$ cat config.mk
export PLATFORM = asap7
export DESIGN_NAME = spi_reg_ctrl
export DESIGN_NICKNAME = d
export VERILOG_FILES = /design/src/rtl/spi_reg_ctrl.sv
export SDC_FILE = /design/constraint.sdc
export NUM_CORES = 1
export LEC_CHECK = 0
export ABC_AREA = 1
export BUFFER_PORTS_ARGS = -buffer_cell BUFx2_ASAP7_75t_R
export CORE_ASPECT_RATIO = 0.5
export CORE_MARGIN = 1.2
export CORE_UTILIZATION = 25
export CORNER = WC
export DETAILED_ROUTE_END_ITERATION = 12
export HOLD_SLACK_MARGIN = 3.0
export REMOVE_ABC_BUFFERS = 1
export SLEW_MARGIN = 20
export SYNTH_ARGS = -nofsm -noshare
export SYNTH_HDL_FRONTEND = slang
export SYNTH_SLANG_ARGS = --single-unit
export TNS_END_PERCENT = 20
$ cat constraint.sdc
# times in ps, capacitances in fF
create_clock -name clk -period 1374 [get_ports clk]
set_input_delay 274.8 -clock clk [delete_from_list [all_inputs] [get_ports clk]]
set_output_delay 274.8 -clock clk [all_outputs]
set_load 1 [all_outputs]
$ cat src/rtl/spi_reg_ctrl.sv
// SPI register controller: command byte plus data bytes access a small register file.
// Define SPI_REG_CTRL_BLINK_EN to build the PMOD blink counter and the BLINK_DIV register.
module spi_reg_ctrl #(
    parameter logic [7:0] ID_VALUE = 8'hA5
) (
    input  logic       clk,
    input  logic       rst,
    input  logic       ssel_active,
    input  logic       rx_valid,
    input  logic [7:0] rx_byte,
    output logic [7:0] tx_byte,
    output logic       tx_load,
    output logic [3:0] leds,
    output logic       pmod,
    output logic       cmd_err
);

    localparam logic [2:0] StIdle = 3'd0;
    localparam logic [2:0] StCmd  = 3'd1;
    localparam logic [2:0] StWr   = 3'd2;
    localparam logic [2:0] StRd   = 3'd3;
    localparam logic [2:0] StErr  = 3'd4;

    logic [2:0] state_q;
    logic [3:0] addr_q;
    logic [3:0] led_q;
    logic       pmod_lvl_q;
    logic [7:0] scratch_q;
    logic [7:0] frame_cnt_q;
    logic [7:0] tx_byte_q;
    logic       tx_load_q;
    logic       cmd_err_q;

    logic       cmd_ok;
    logic [3:0] rd_addr;
    logic       reached;
    logic       wr_en;
    logic       blink_rd;
    logic [7:0] div_rd;

    assign cmd_ok  = (rx_byte[6:4] == 3'b000);
    // Address whose contents the next tx_load will carry.
    assign rd_addr = (state_q == StCmd) ? rx_byte[3:0] : addr_q + 4'd1;
    assign reached = (state_q == StWr) || (state_q == StRd) ||
                     ((state_q == StCmd) && rx_valid && cmd_ok);
    assign wr_en   = (state_q == StWr) && rx_valid;

    function automatic logic [7:0] reg_read(input logic [3:0] a);
        logic [7:0] rdata;
        rdata = 8'h00;
        case (a)
            4'h0:    rdata = {4'b0000, led_q};
            4'h1:    rdata = {6'b000000, blink_rd, pmod_lvl_q};
            4'h2:    rdata = div_rd;
            4'h3:    rdata = scratch_q;
            4'h4:    rdata = frame_cnt_q;
            4'hF:    rdata = ID_VALUE;
            default: rdata = 8'h00;
        endcase
        return rdata;
    endfunction

    always_ff @(posedge clk) begin
        if (rst) begin
            state_q     <= StIdle;
            addr_q      <= 4'h0;
            tx_byte_q   <= 8'h00;
            tx_load_q   <= 1'b0;
            cmd_err_q   <= 1'b0;
            frame_cnt_q <= 8'h00;
        end else begin
            tx_load_q <= 1'b0;
            case (state_q)
                StIdle: if (ssel_active) state_q <= StCmd;
                StCmd: begin
                    if (rx_valid) begin
                        addr_q <= rx_byte[3:0];
                        if (!cmd_ok) begin
                            state_q   <= StErr;
                            cmd_err_q <= 1'b1;
                        end else if (rx_byte[7]) begin
                            state_q <= StWr;
                        end else begin
                            state_q <= StRd;
                            if (ssel_active) begin
                                tx_byte_q <= reg_read(rd_addr);
                                tx_load_q <= 1'b1;
                            end
                        end
                    end
                end
                StWr: if (rx_valid) addr_q <= addr_q + 4'd1;
                StRd: begin
                    if (rx_valid) begin
                        addr_q <= addr_q + 4'd1;
                        if (ssel_active) begin
                            tx_byte_q <= reg_read(rd_addr);
                            tx_load_q <= 1'b1;
                        end
                    end
                end
                default: ;
            endcase
            // Frame end overrides any transition taken above; the byte itself still lands.
            if (!ssel_active) begin
                state_q <= StIdle;
                if (reached) frame_cnt_q <= frame_cnt_q + 8'd1;
            end
        end
    end

    always_ff @(posedge clk) begin
        if (rst) begin
            led_q      <= 4'h0;
            pmod_lvl_q <= 1'b0;
            scratch_q  <= 8'h00;
        end else if (wr_en) begin
            case (addr_q)
                4'h0:    led_q      <= rx_byte[3:0];
                4'h1:    pmod_lvl_q <= rx_byte[0];
                4'h3:    scratch_q  <= rx_byte;
                default: ;
            endcase
        end
    end

`ifdef SPI_REG_CTRL_BLINK_EN
    logic        pmod_blink_q;
    logic [7:0]  blink_div_q;
    logic [23:0] blink_cnt_q;
    logic        pmod_q;

    always_ff @(posedge clk) begin
        if (rst) begin
            pmod_blink_q <= 1'b0;
            blink_div_q  <= 8'h00;
        end else if (wr_en) begin
            if (addr_q == 4'h1) pmod_blink_q <= rx_byte[1];
            if (addr_q == 4'h2) blink_div_q  <= rx_byte;
        end
    end

    always_ff @(posedge clk) begin
        if (rst) begin
            blink_cnt_q <= 24'h000000;
            pmod_q      <= 1'b0;
        end else if (!pmod_blink_q) begin
            blink_cnt_q <= 24'h000000;
            pmod_q      <= pmod_lvl_q;
        end else if (blink_cnt_q == {blink_div_q, 16'hFFFF}) begin
            blink_cnt_q <= 24'h000000;
            pmod_q      <= ~pmod_q;
        end else begin
            blink_cnt_q <= blink_cnt_q + 24'd1;
        end
    end

    assign blink_rd = pmod_blink_q;
    assign div_rd   = blink_div_q;
    assign pmod     = pmod_q;
`else
    assign blink_rd = 1'b0;
    assign div_rd   = 8'h00;
    assign pmod     = pmod_lvl_q;
`endif

    assign tx_byte = tx_byte_q;
    assign tx_load = tx_load_q;
    assign cmd_err = cmd_err_q;
    assign leds    = led_q;

endmodule

$ cat asap7_excerpts/config.mk
# From asap7/config.mk (excerpt)
# The design's config.mk overrides what is set with ?=.
export DONT_USE_CELLS          = *x1p*_ASAP7* *xp*_ASAP7*
export DONT_USE_CELLS          += SDF* ICG*
export IO_PLACER_H             ?= M4
export IO_PLACER_V             ?= M5
export MIN_ROUTING_LAYER       ?= M2
export MIN_CLK_ROUTING_LAYER   ?= M4
export MAX_ROUTING_LAYER       ?= M7
$ cat asap7_excerpts/tech.lef
# From asap7/lef/asap7_tech_1x_201209.lef (excerpt)
LAYER M2
  TYPE ROUTING ;
  DIRECTION HORIZONTAL ;
  WIDTH 0.018 ;
  PITCH 0.045 0.036 ;
END M2
LAYER M3
  TYPE ROUTING ;
  DIRECTION VERTICAL ;
  PITCH 0.036 ;
  WIDTH 0.018 ;
END M3
LAYER M4
  TYPE ROUTING ;
  DIRECTION HORIZONTAL ;
  PITCH 0.048 ;
  WIDTH 0.024 ;
END M4
LAYER M5
  TYPE ROUTING ;
  DIRECTION VERTICAL ;
  PITCH 0.048 ;
  WIDTH 0.024 ;
END M5
LAYER M6
  TYPE ROUTING ;
  DIRECTION HORIZONTAL ;
  PITCH 0.064 ;
  WIDTH 0.032 ;
END M6
LAYER M7
  TYPE ROUTING ;
  DIRECTION VERTICAL ;
  PITCH 0.064 ;
  WIDTH 0.032 ;
  TYPE ROUTING ;
  DIRECTION VERTICAL ;
END M7
# From asap7/lef/asap7sc7p5t_28_R_1x_220121a.lef (excerpt)
SITE asap7sc7p5t
  CLASS CORE ;
  SIZE 0.054 BY 0.270 ;
END asap7sc7p5t
$ cat asap7_excerpts/setRC.tcl
# From asap7/setRC.tcl (excerpt)
# Resistance in kohm and capacitance in fF, per um of wire. Final timing uses extracted values instead.
set_layer_rc -layer M2 -resistance 4.62311E-02 -capacitance 1.84542E-01
set_layer_rc -layer M3 -resistance 3.63251E-02 -capacitance 1.53955E-01
set_layer_rc -layer M4 -resistance 2.03083E-02 -capacitance 1.89434E-01
set_layer_rc -layer M5 -resistance 1.93005E-02 -capacitance 1.71593E-01
set_layer_rc -layer M6 -resistance 1.18619E-02 -capacitance 1.76146E-01
set_layer_rc -layer M7 -resistance 1.25311E-02 -capacitance 1.47030E-01
set_wire_rc -signal -resistance 3.23151E-02 -capacitance 1.73323E-01
set_wire_rc -clock -resistance 5.13971E-02 -capacitance 1.44549E-01
$ cat asap7_excerpts/cells.lib
/* Parts of the Liberty data used for synthesis and timing (excerpt, values as in the source). It
   holds, for a selection of cell families, the type with the most instances after synthesis of the
   first run. Some cells of the worst setup path after layout of the first run are included. Delay
   tables are given for some arcs of that path. The other tables are samples, cut to their first
   index points. All files have the units and conditions of the first. Everything else is left out.
   */
/* asap7/lib/NLDM/asap7sc7p5t_AO_RVT_SS_nldm_211120.lib.gz */
library (asap7sc7p5t_AO_RVT_SS_nldm_211120) {
  delay_model : table_lookup;
  capacitive_load_unit (1,ff);
  leakage_power_unit : "1pW";
  time_unit : "1ps";
  voltage_unit : "1V";
  input_threshold_pct_fall : 50;
  input_threshold_pct_rise : 50;
  nom_temperature : 100;
  nom_voltage : 0.63;
  output_threshold_pct_fall : 50;
  output_threshold_pct_rise : 50;
  slew_lower_threshold_pct_fall : 10;
  slew_lower_threshold_pct_rise : 10;
  slew_upper_threshold_pct_fall : 90;
  slew_upper_threshold_pct_rise : 90;
  operating_conditions (PVT_0P63V_100C) {
    process : 1;
    temperature : 100;
    voltage : 0.63;
  }
  lu_table_template (delay_template_7x7_x1) {
    variable_1 : input_net_transition;
    variable_2 : total_output_net_capacitance;
  }
  power_lut_template (power_template_7x7_x1) {
    variable_1 : input_transition_time;
    variable_2 : total_output_net_capacitance;
  }
  cell (AO21x1_ASAP7_75t_R) {
    area : 0.08748;
    pin (Y) {
      direction : output;
      function : "(A1 * A2) + (B)";
      timing () {
        related_pin : "A1";
        timing_sense : positive_unate;
        timing_type : combinational;
        cell_fall (delay_template_7x7_x1) {
          index_1 ("5, 10, 20, 40, 80, 160, 320");
          index_2 ("0.72, 1.44, 2.88, 5.76, 11.52, 23.04, 46.08");
          values ( \
            "29.6565, 34.2718, 42.2126, 56.7013, 84.7795, 140.547, 251.876", \
            "31.0481, 35.7188, 43.6294, 58.1717, 86.1846, 141.979, 253.294", \
            "33.9511, 38.566, 46.5066, 61.0042, 89.1069, 144.897, 256.216", \
            "39.9389, 44.5827, 52.5318, 67.0777, 95.1715, 150.938, 262.283", \
            "48.8057, 53.6596, 61.813, 76.6121, 104.773, 160.547, 271.89", \
            "60.6474, 65.8104, 74.2481, 89.0821, 117.506, 173.534, 284.867", \
            "76.6073, 82.1976, 91.075, 106.172, 134.459, 190.638, 302.371" \
          );
        }
      }
    }
    pin (A1) {
      direction : input;
      capacitance : 0.514506;
    }
    pin (A2) {
      direction : input;
      capacitance : 0.528252;
    }
    pin (B) {
      direction : input;
      capacitance : 0.529141;
    }
  }
  cell (AOI21x1_ASAP7_75t_R) {
    area : 0.11664;
    leakage_power () {
      value : 1808.77;
    }
    pin (Y) {
      direction : output;
      function : "(!A1 * !B) + (!A2 * !B)";
      internal_power () {
        related_pin : "B";
        when : "(!A1 * !A2)";
        rise_power (power_template_7x7_x1) {
          index_1 ("5, 10, 20");
          index_2 ("0.36, 0.72, 1.44");
          values ( \
            "0.200652, 0.203109, 0.205499", \
            "0.197194, 0.198497, 0.201879", \
            "0.193203, 0.194486, 0.19598" \
          );
        }
      }
    }
    pin (A1) {
      direction : input;
      capacitance : 1.02945;
    }
    pin (A2) {
      direction : input;
      capacitance : 0.885352;
    }
    pin (B) {
      direction : input;
      capacitance : 1.06635;
    }
  }
}
/* asap7/lib/NLDM/asap7sc7p5t_INVBUF_RVT_SS_nldm_220122.lib.gz */
library (asap7sc7p5t_INVBUF_RVT_SS_nldm_211120) {
  lu_table_template (delay_template_7x7_x1) {
    variable_1 : input_net_transition;
    variable_2 : total_output_net_capacitance;
  }
  cell (INVx1_ASAP7_75t_R) {
    area : 0.04374;
    leakage_power () {
      value : 707.158;
    }
    pin (Y) {
      direction : output;
      function : "!A";
      timing () {
        related_pin : "A";
        timing_sense : negative_unate;
        timing_type : combinational;
        cell_rise (delay_template_7x7_x1) {
          index_1 ("5, 10, 20, 40, 80, 160, 320");
          index_2 ("0.72, 1.44, 2.88, 5.76, 11.52, 23.04, 46.08");
          values ( \
            "9.93603, 14.6233, 23.8787, 42.3144, 79.1168, 152.711, 299.817", \
            "11.7055, 16.4251, 25.6911, 44.1006, 80.8881, 154.471, 301.598", \
            "15.21, 20.0288, 29.3156, 47.7034, 84.4857, 158.116, 305.027", \
            "20.1677, 26.8262, 36.9058, 55.3468, 92.0173, 165.379, 312.396", \
            "26.7299, 36.0015, 49.924, 70.5385, 107.323, 180.453, 327.172", \
            "35.0102, 47.861, 67.3146, 96.2208, 137.845, 211.234, 357.597", \
            "45.5214, 63.2034, 89.6068, 130.32, 188.379, 272.288, 419.513" \
          );
        }
      }
    }
    pin (A) {
      direction : input;
      capacitance : 0.578766;
    }
  }
}
/* asap7/lib/NLDM/asap7sc7p5t_SEQ_RVT_SS_nldm_220123.lib */
library (asap7sc7p5t_SEQ_RVT_SS_nldm_220123) {
  power_lut_template (passive_power_template_7x1) {
    variable_1 : input_transition_time;
  }
  cell (DFFHQNx1_ASAP7_75t_R) {
    area : 0.2916;
    leakage_power () {
      value : 3148.24;
    }
    pin (QN) {
      direction : output;
      function : "IQN";
    }
    pin (CLK) {
      direction : input;
      capacitance : 0.446638;
      internal_power () {
        when : "(!D * !QN)";
        fall_power (passive_power_template_7x1) {
          index_1 ("5, 10");
          values ( \
            "0.451302, 0.449199" \
          );
        }
      }
    }
    pin (D) {
      direction : input;
      capacitance : 0.524726;
    }
    ff (IQN,IQNN) {
      clocked_on : "CLK";
      next_state : "!D";
    }
  }
}
/* asap7/lib/NLDM/asap7sc7p5t_SIMPLE_RVT_SS_nldm_211120.lib.gz */
library (asap7sc7p5t_SIMPLE_RVT_SS_nldm_211120) {
  lu_table_template (delay_template_7x7_x1) {
    variable_1 : input_net_transition;
    variable_2 : total_output_net_capacitance;
  }
  cell (AND2x2_ASAP7_75t_R) {
    area : 0.08748;
    pin (Y) {
      direction : output;
      function : "(A * B)";
      timing () {
        related_pin : "B";
        timing_sense : positive_unate;
        timing_type : combinational;
        cell_rise (delay_template_7x7_x1) {
          index_1 ("5, 10, 20, 40, 80, 160, 320");
          index_2 ("1.44, 2.88, 5.76, 11.52, 23.04, 46.08, 92.16");
          values ( \
            "27.9971, 33.6814, 43.6938, 62.556, 99.6417, 173.513, 321.044", \
            "29.6422, 35.3243, 45.3045, 64.2141, 101.282, 175.126, 322.664", \
            "32.8624, 38.5289, 48.544, 67.4141, 104.511, 178.392, 325.949", \
            "39.1545, 44.7979, 54.791, 73.6516, 110.788, 184.788, 332.309", \
            "48.3686, 54.1786, 64.3634, 83.3068, 120.4, 194.307, 341.884", \
            "61.0362, 67.081, 77.093, 96.362, 133.583, 207.427, 354.98", \
            "77.367, 84.0879, 94.6544, 113.627, 150.68, 225.064, 372.528" \
          );
        }
      }
    }
    pin (A) {
      direction : input;
      capacitance : 0.447496;
    }
    pin (B) {
      direction : input;
      capacitance : 0.490388;
    }
  }
  cell (NAND2x1_ASAP7_75t_R) {
    area : 0.08748;
    leakage_power () {
      value : 1019.9;
    }
    pin (Y) {
      direction : output;
      function : "(!A) + (!B)";
    }
    pin (A) {
      direction : input;
      capacitance : 0.924899;
    }
    pin (B) {
      direction : input;
      capacitance : 0.924444;
    }
  }
}
Cells and area after synthesis of the first run, for the excerpt's cell types
{"cell": "INVx1", "n": 43, "total_area_um2": 1.881}
{"cell": "DFFHQNx1", "n": 38, "total_area_um2": 11.081}
{"cell": "AOI21x1", "n": 26, "total_area_um2": 3.033}
{"cell": "NAND2x1", "n": 26, "total_area_um2": 2.274}
{"cell": "AO21x1", "n": 13, "total_area_um2": 1.137}
{"cell": "AND2x2", "n": 6, "total_area_um2": 0.525}
{"cell": "types not in the excerpt (28)", "n": 115, "total_area_um2": 12.568}
{"cell": "total", "n": 267, "total_area_um2": 32.499}

Cell delays on the worst setup path of the routed design of the first run
Extracted parasitics: loads include the wires, and delays are computed at the effective capacitance, not at the whole load.
{"block": "layout_path_start", "path_type": "input port to flip-flop", "input_arrival_ps": 274.8}
{"cell": "BUFx2", "arc": "A to Y", "edges": "fall to fall", "input_wire_delay_ps": 0.0, "input_transition_ps": 0.1, "fanout": 2, "output_load_fF": 1.16, "cell_delay_ps": 25.2, "t_out_ps": 300.0}
{"cell": "OR3x1", "arc": "C to Y", "edges": "fall to fall", "input_wire_delay_ps": 0.1, "input_transition_ps": 13.4, "fanout": 4, "output_load_fF": 3.11, "cell_delay_ps": 60.6, "t_out_ps": 360.6}
{"cell": "OR3x1", "arc": "A to Y", "edges": "fall to fall", "input_wire_delay_ps": 0.4, "input_transition_ps": 43.3, "fanout": 2, "output_load_fF": 1.51, "cell_delay_ps": 55.5, "t_out_ps": 416.5}
{"cell": "AO21x1", "arc": "A1 to Y", "edges": "fall to fall", "input_wire_delay_ps": 0.1, "input_transition_ps": 27.5, "fanout": 10, "output_load_fF": 8.96, "cell_delay_ps": 77.8, "t_out_ps": 494.3}
{"cell": "INVx1", "arc": "A to Y", "edges": "fall to rise", "input_wire_delay_ps": 2.0, "input_transition_ps": 102.0, "fanout": 6, "output_load_fF": 5.35, "cell_delay_ps": 74.2, "t_out_ps": 570.6}
{"cell": "AO21x1", "arc": "A1 to Y", "edges": "rise to rise", "input_wire_delay_ps": 0.3, "input_transition_ps": 99.1, "fanout": 1, "output_load_fF": 0.50, "cell_delay_ps": 39.6, "t_out_ps": 610.4}
{"cell": "AND2x2", "arc": "B to Y", "edges": "rise to rise", "input_wire_delay_ps": 0.0, "input_transition_ps": 16.3, "fanout": 1, "output_load_fF": 0.56, "cell_delay_ps": 28.2, "t_out_ps": 638.6}
{"block": "layout_path_end", "t_arrival_ps": 638.7, "required_time_ps": 1434.6, "setup_slack_ps": 795.9}

==> results of run 1 <==
==> area by class of cell <==
type	count	area [µm²]	share of cell area (%)
inverter	46	2.100	5.911
timing repair buffer	26	1.895	5.337
sequential	38	11.08	31.20
multi-input combinational	165	17.85	50.25
clock buffer	8	0.9040	2.545
tap	58	1.691	4.762
==> worst min path at each step <==
| stage | to | slack, ps | cells past startpoint |
|---|---|---|---|
| global route | frame_cnt_q[1] | 90 | 1 |
| floorplan | frame_cnt_q[1] | 81 | 1 |
| finish | frame_cnt_q[1] | 86 | 1 |
| global placement | frame_cnt_q[1] | 87 | 1 |
| CTS | frame_cnt_q[1] | 88 | 1 |
| detailed placement | frame_cnt_q[1] | 86 | 1 |
==> through the flow <==
stage          instances  util, %  worst slack, ps  hold slack (ps)
5_1_grt              341    28.28            785.8            90.42
6_report             341    28.28            795.9            86.46
3_3_place_gp         333    27.56            709.2            87.31
2_1_floorplan        249        -            760.4            81.34
3_5_place_dp         333    27.56            705.1            86.37
4_1_cts              341    28.28            797.2            87.62
==> synthesized netlist by cell type, drive strengths merged <==
| cell type | count |
|---|---|
| OA211 | 8 |
| OAI21 | 9 |
| BUF | 18 |
| AO21 | 13 |
| AND3 | 4 |
| OAI22 | 1 |
| XNOR2 | 2 |
| NOR2 | 20 |
| AOI21 | 26 |
| NOR3 | 1 |
| INV | 46 |
| OA21 | 22 |
| AND2 | 7 |
| OR3 | 6 |
| NAND2 | 28 |
| XOR2 | 4 |
| AOI221 | 1 |
| NAND3 | 5 |
| DFFHQN | 38 |
| AOI211 | 1 |
| AOI22 | 3 |
| OR5 | 1 |
| AND4 | 1 |
| AND5 | 2 |
==> metal layers <==
layer / routed length, µm / vias to the layer above / global-route usage [%]
M7: 0 / - / 0
M6: 0 / 0 / 0
M5: 35 / 0 / 1.898
M4: 19 / 30 / 0.7997
M3: 262 / 80 / 6.673
M2: 242 / 1153 / 8.214
M1: - / 891 / -
==> worst register-to-register path, stage by stage, from the launching register on <==
cell,delay (ps)
DFFHQNx1,132
INVx3,37
NAND3x2,47
OR3x1,47
AO21x1,83
INVx1,77
NAND2x1,42
AND3x1,44
==> registers in the layout, indices dropped and copies added, names as in the netlist <==
name         count
addr_q           4
cmd_err          1
frame_cnt_q      8
leds             4
pmod             1
scratch_q        8
state_q          3
tx_byte          8
tx_load          1
==> report_power, final <==
part / leakage, nW / internal (mW) / switching (mW)
registers: 96.6 / 0.0263 / 0.000571
clock network: 15.3 / 0.00910 / 0.00829
logic: 341 / 0.00240 / 0.00451
==> kinds of logic after synthesis <==
group / Yosys count / synth area share [%]
AOI/OAI and AO/OA: 84 / 28.80
and+or+nand+nor: 75 / 23.15
buffers and inverters: 64 / 10.99
DFF: 38 / 34.10
xor gates and xnor gates: 6 / 2.961
==> flow_summary.yaml, run 1 <==
setup_path:
  r2r_setup_slack_ps: 846
  critPathSlowestCell: "AO21x1"
  criticalPathCategory: "input port to register"
  worstPathCellList: "BUFx2, OR3x1, OR3x1, AO21x1, INVx1, AO21x1, AND2x2"
  critPathMaxFanout: 10
  startpoint: "rx_byte[6]"
  end_kind: "register"
  r2r_cells: 7
  path_depth: 7
  path_buf_inv: 2
  crit_end: "frame_cnt_q[2]"
  max_stage_delay_ps: 78
  r2r-end: "frame_cnt_q[0]"
  required_ps: 1435
  cp.arrival_ps: 639
  reg2reg_from: "state_q[0]"
  crit_path_start_kind: "input port"
  cp_top_family: "simple AND/OR/NAND/NOR gates"
finish:
  drive_gt1_share_pct: 30.04
  antenna_cells: 0
  final_common_cell: "INVx1"
  fin_nets: 294
  final_cell_mix: "INVx1 (43), DFFHQNx1 (38), BUFx2 (27), NAND2x1 (26), AOI21x1 (26)"
  fin_area_um2: 35.52
  syn2layout_area_growth_pct: 9.286
  n_fill_cell: 579
placement:
  portBuffers: 26
  dp_hpwl_um: 434.4
  gp_congestion: 0.5640
  place_area_um2: 34.61
power_and_ir_drop:
  power.density_nw_per_um2: 1454
  irDropWorstVdd_uv: 309.1
  finalPower_mw: 0.05163
  leakage_nw: 452.7
floorplanning:
  num_rows: 29
  die_h_um: 10.46
  die_area_um2: 193.8
  ioPinCount: 27
  core-area_um2: 125.6
  initial_utilization_pct: 25.88
  die_w_um: 18.52
timing:
  relSlewSlack_pct: 35.63
  finalClockSkew_ps: 5.438
  rsz0062_at_grt: "no"
  setup_tns_ps: 0
  slew_violations: 0
  setup_violations: 0
  hold_viol_final: 0
  tightest_slew_ps: 206.0
  period_minus_slack_ps: 578.1
  fmax_mhz: 1730
  fin_crit_sh_pct: 42.07
grt:
  grt_pass1_wl_um: 910
  grt_max_degree: 20
  grt_usage_pct: 3.602
  overflow: 0
  grt_pass1_vias: 1991
clock_network:
  root_buffer: "BUFx4"
  clk_latency_ps: 80
  path_clk_slew_ps: 33
  ctsResizeCount: 0
  postCtsSetupRepairBufs: 0
  cts_sinks: 38
  cts_hold_buf: 0
  cts_tree: "built"
  clock_path_buffers: 2
  numCtsBuffers: 5
  htreeDepth: 2
routing:
  antenna_left: 0
  firstDrtPassIters: 2
  vias: 2154
  drc: 0
  vias_per_cell: 6.317
  wire_per_inst_um: 1.642
  drt_iter0_drc: 34
  drt-total-wl_um: 560
synth:
  synth.area.top_cells: "DFFHQNx1 (34%), AOI21x1 (9.3%), NAND2x1 (7.0%), OA21x2 (6.9%), INVx1 (5.8%)"
  synthCells: 267
  yosysSeqAreaShare_pct: 34.10
  syn_area_per_cell_um2: 0.1217
  synthesis.area_um2: 32.50
  synth_top_area_share_pct: 34.10
  synth_cell_types: 34
  yosys.area.top_type: "DFFHQNx1"
  ys_warn_count: 1
  synth.ff_latch_count: 38
hold_path:
  min-delay-path-class: "register to register"
  hp-start: "frame_cnt_q[1]"
status:
  outcome: "complete, no violations"
job:
  cap_violations: 0
Note: power is estimated with default switching activity, not from simulation.
==> inputs of run 2 (changes only) <==
==> constraint.sdc (replaced) <==
# times in ps, capacitances in fF
create_clock -name clk -period 520 [get_ports clk]
set_input_delay 104 -clock clk [delete_from_list [all_inputs] [get_ports clk]]
set_output_delay 104 -clock clk [all_outputs]
set_load 1 [all_outputs]
==> flow_summary.yaml, run 2 (same netlist as run 1, synthesis figures left out) <==
finish:
  utilization_pct: 28.47
  final_common_cell: "INVx1"
  fin_area_um2: 35.75
  antenna_cells: 0
  drive_gt1_share_pct: 31.25
  fin_nets: 299
  final_cell_mix: "INVx1 (43), DFFHQNx1 (38), BUFx2 (31), NAND2x1 (26), AOI21x1 (26)"
  syn2layout_area_growth_pct: 10.00
  finalNonFillerCells: 346
routing:
  drt-m2-wl_um: 255
  dr_wl_m4_um: 20
  drt-total-wl_um: 584
  vias: 2167
  antenna_left: 0
  firstDrtPassIters: 2
  drc: 0
  drt_iter0_drc: 43
  vias_per_cell: 6.263
  wl_m3_um: 278
  wire_per_inst_um: 1.688
hold_path:
  hp-start: "rx_valid"
  hold_end: "state_q[0]"
  min-delay-path-class: "input port to register"
  hold_depth: 2
placement:
  portBuffers: 26
  gp_congestion: 0.5437
  dp.cells: 338
  pre_cts_ws_ps: 29.18
  dp_hpwl_um: 460.7
  place_area_um2: 34.98
timing:
  rsz0062_at_grt: "no"
  finalClockSkew_ps: 6.017
  fmax_mhz: 2021
  setup_violations: 0
  holdWs_ps: 47.65
  fin_crit_sh_pct: 95.15
  setup_tns_ps: 0
  worst_slack_ps: 25.20
  hold_viol_final: 0
  relSlewSlack_pct: 43.55
  period_minus_slack_ps: 494.8
  tightest_slew_ps: 180.7
  slew_violations: 0
clock_network:
  cts_sinks: 38
  cts_tree: "built"
  numCtsBuffers: 5
  root_buffer: "BUFx4"
  ctsResizeCount: 0
  path_clk_slew_ps: 38
  clk_latency_ps: 81
  clock_path_buffers: 2
  postCtsSetupRepairBufs: 0
  htreeDepth: 2
  cts_hold_buf: 0
power_and_ir_drop:
  leakage_nw: 456.7
  power_frac_seq_pct: 53.8
  combPwrFrac_pct: 14.3
  irDropWorstVdd_uv: 975.2
  power.density_nw_per_um2: 3685
  clockPowerShare_pct: 31.9
  p_sw_mw: 0.03774
  netSwitchingFraction_pct: 28.65
  p_int_mw: 0.09354
  finalPower_mw: 0.1317
setup_path:
  r2r-end: "tx_byte[2]"
  critPathMaxFanout: 7
  reg2reg_from: "state_q[2]"
  end_kind: "register"
  r2r_setup_slack_ps: 25
  required_ps: 580
  r2r_cells: 10
  criticalPathCategory: "register to register"
  crit_path_start_kind: "register"
  cp.arrival_ps: 555
floorplanning:
  die_h_um: 10.46
  num_rows: 29
  die_w_um: 18.52
  ioPinCount: 27
  core-area_um2: 125.6
  initial_utilization_pct: 25.88
  die_area_um2: 193.8
status:
  outcome: "complete, no violations"
grt:
  overflow: 0
  grt_pass1_vias: 2113
  grt_max_degree: 19
  grt_usage_pct: 3.848
  grt_pass1_wl_um: 971
job:
  cap_violations: 0
## run 2: cell types whose count changed in the layout (fill, tap and decap cells not counted)
| cell | delta |
|---|---|
| BUFx10 | -1 |
| BUFx2 | +4 |
| INVx3 | +2 |
## run 2: power groups by stage
| stage | Combinational (mW) | Sequential [mW] | Clock (mW) |
|---|---|---|---|
| 2_1_floorplan | 0.0142 | 0.0736 | 0 |
| 3_3_place_gp | 0.0190 | 0.0737 | 0 |
| 3_5_place_dp | 0.0190 | 0.0737 | 0 |
| 4_1_cts | 0.0190 | 0.0709 | 0.0424 |
| 5_1_grt | 0.0201 | 0.0709 | 0.0447 |
| 6_report | 0.0189 | 0.0709 | 0.0420 |
## run 2: area by class of cell
class | count | area (µm²)
Clock inverter | 2 | 0.1458
Timing Repair Buffer | 31 | 2.260
Clock buffer | 6 | 0.6269
Sequential cell | 38 | 11.08
Inverter | 46 | 2.100
Multi-Input combinational cell | 165 | 17.85
Fill cell | 572 | 89.83
Tap cell | 58 | 1.691
## run 2: routing by layer
layer  part of all wire [%]  vias to the layer above  global-route usage, %
M1                        -                      901                      -
M5                      5.1                        0                  1.557
M6                        0                        0                      0
M7                        0                        -                      0
M4                      3.4                       30                 0.7797
M3                       48                       77                  7.541
M2                       44                     1159                  8.774
## run 2: how the worst max path moves through the flow
stage | start | endpoint | slack (ps)
3_5_place_dp | state_q[2] | tx_byte[2] | 29
5_1_grt | state_q[2] | tx_byte[2] | 4
4_1_cts | state_q[2] | tx_byte[2] | 26
3_3_place_gp | state_q[2] | tx_byte[2] | 37
2_1_floorplan | state_q[0] | frame_cnt_q[0] | 35
6_report | state_q[2] | tx_byte[2] | 25
## run 2: critical path, stage by stage, from the launching register on
cell      delay, ps
DFFHQNx1        129
NAND2x2          53
NOR2x2           45
NAND2x2          27
OAI21x1          39
INVx4            24
OAI21x1          44
NOR2x2           38
AND2x4           36
NOR2x1           14
AOI21x1          18
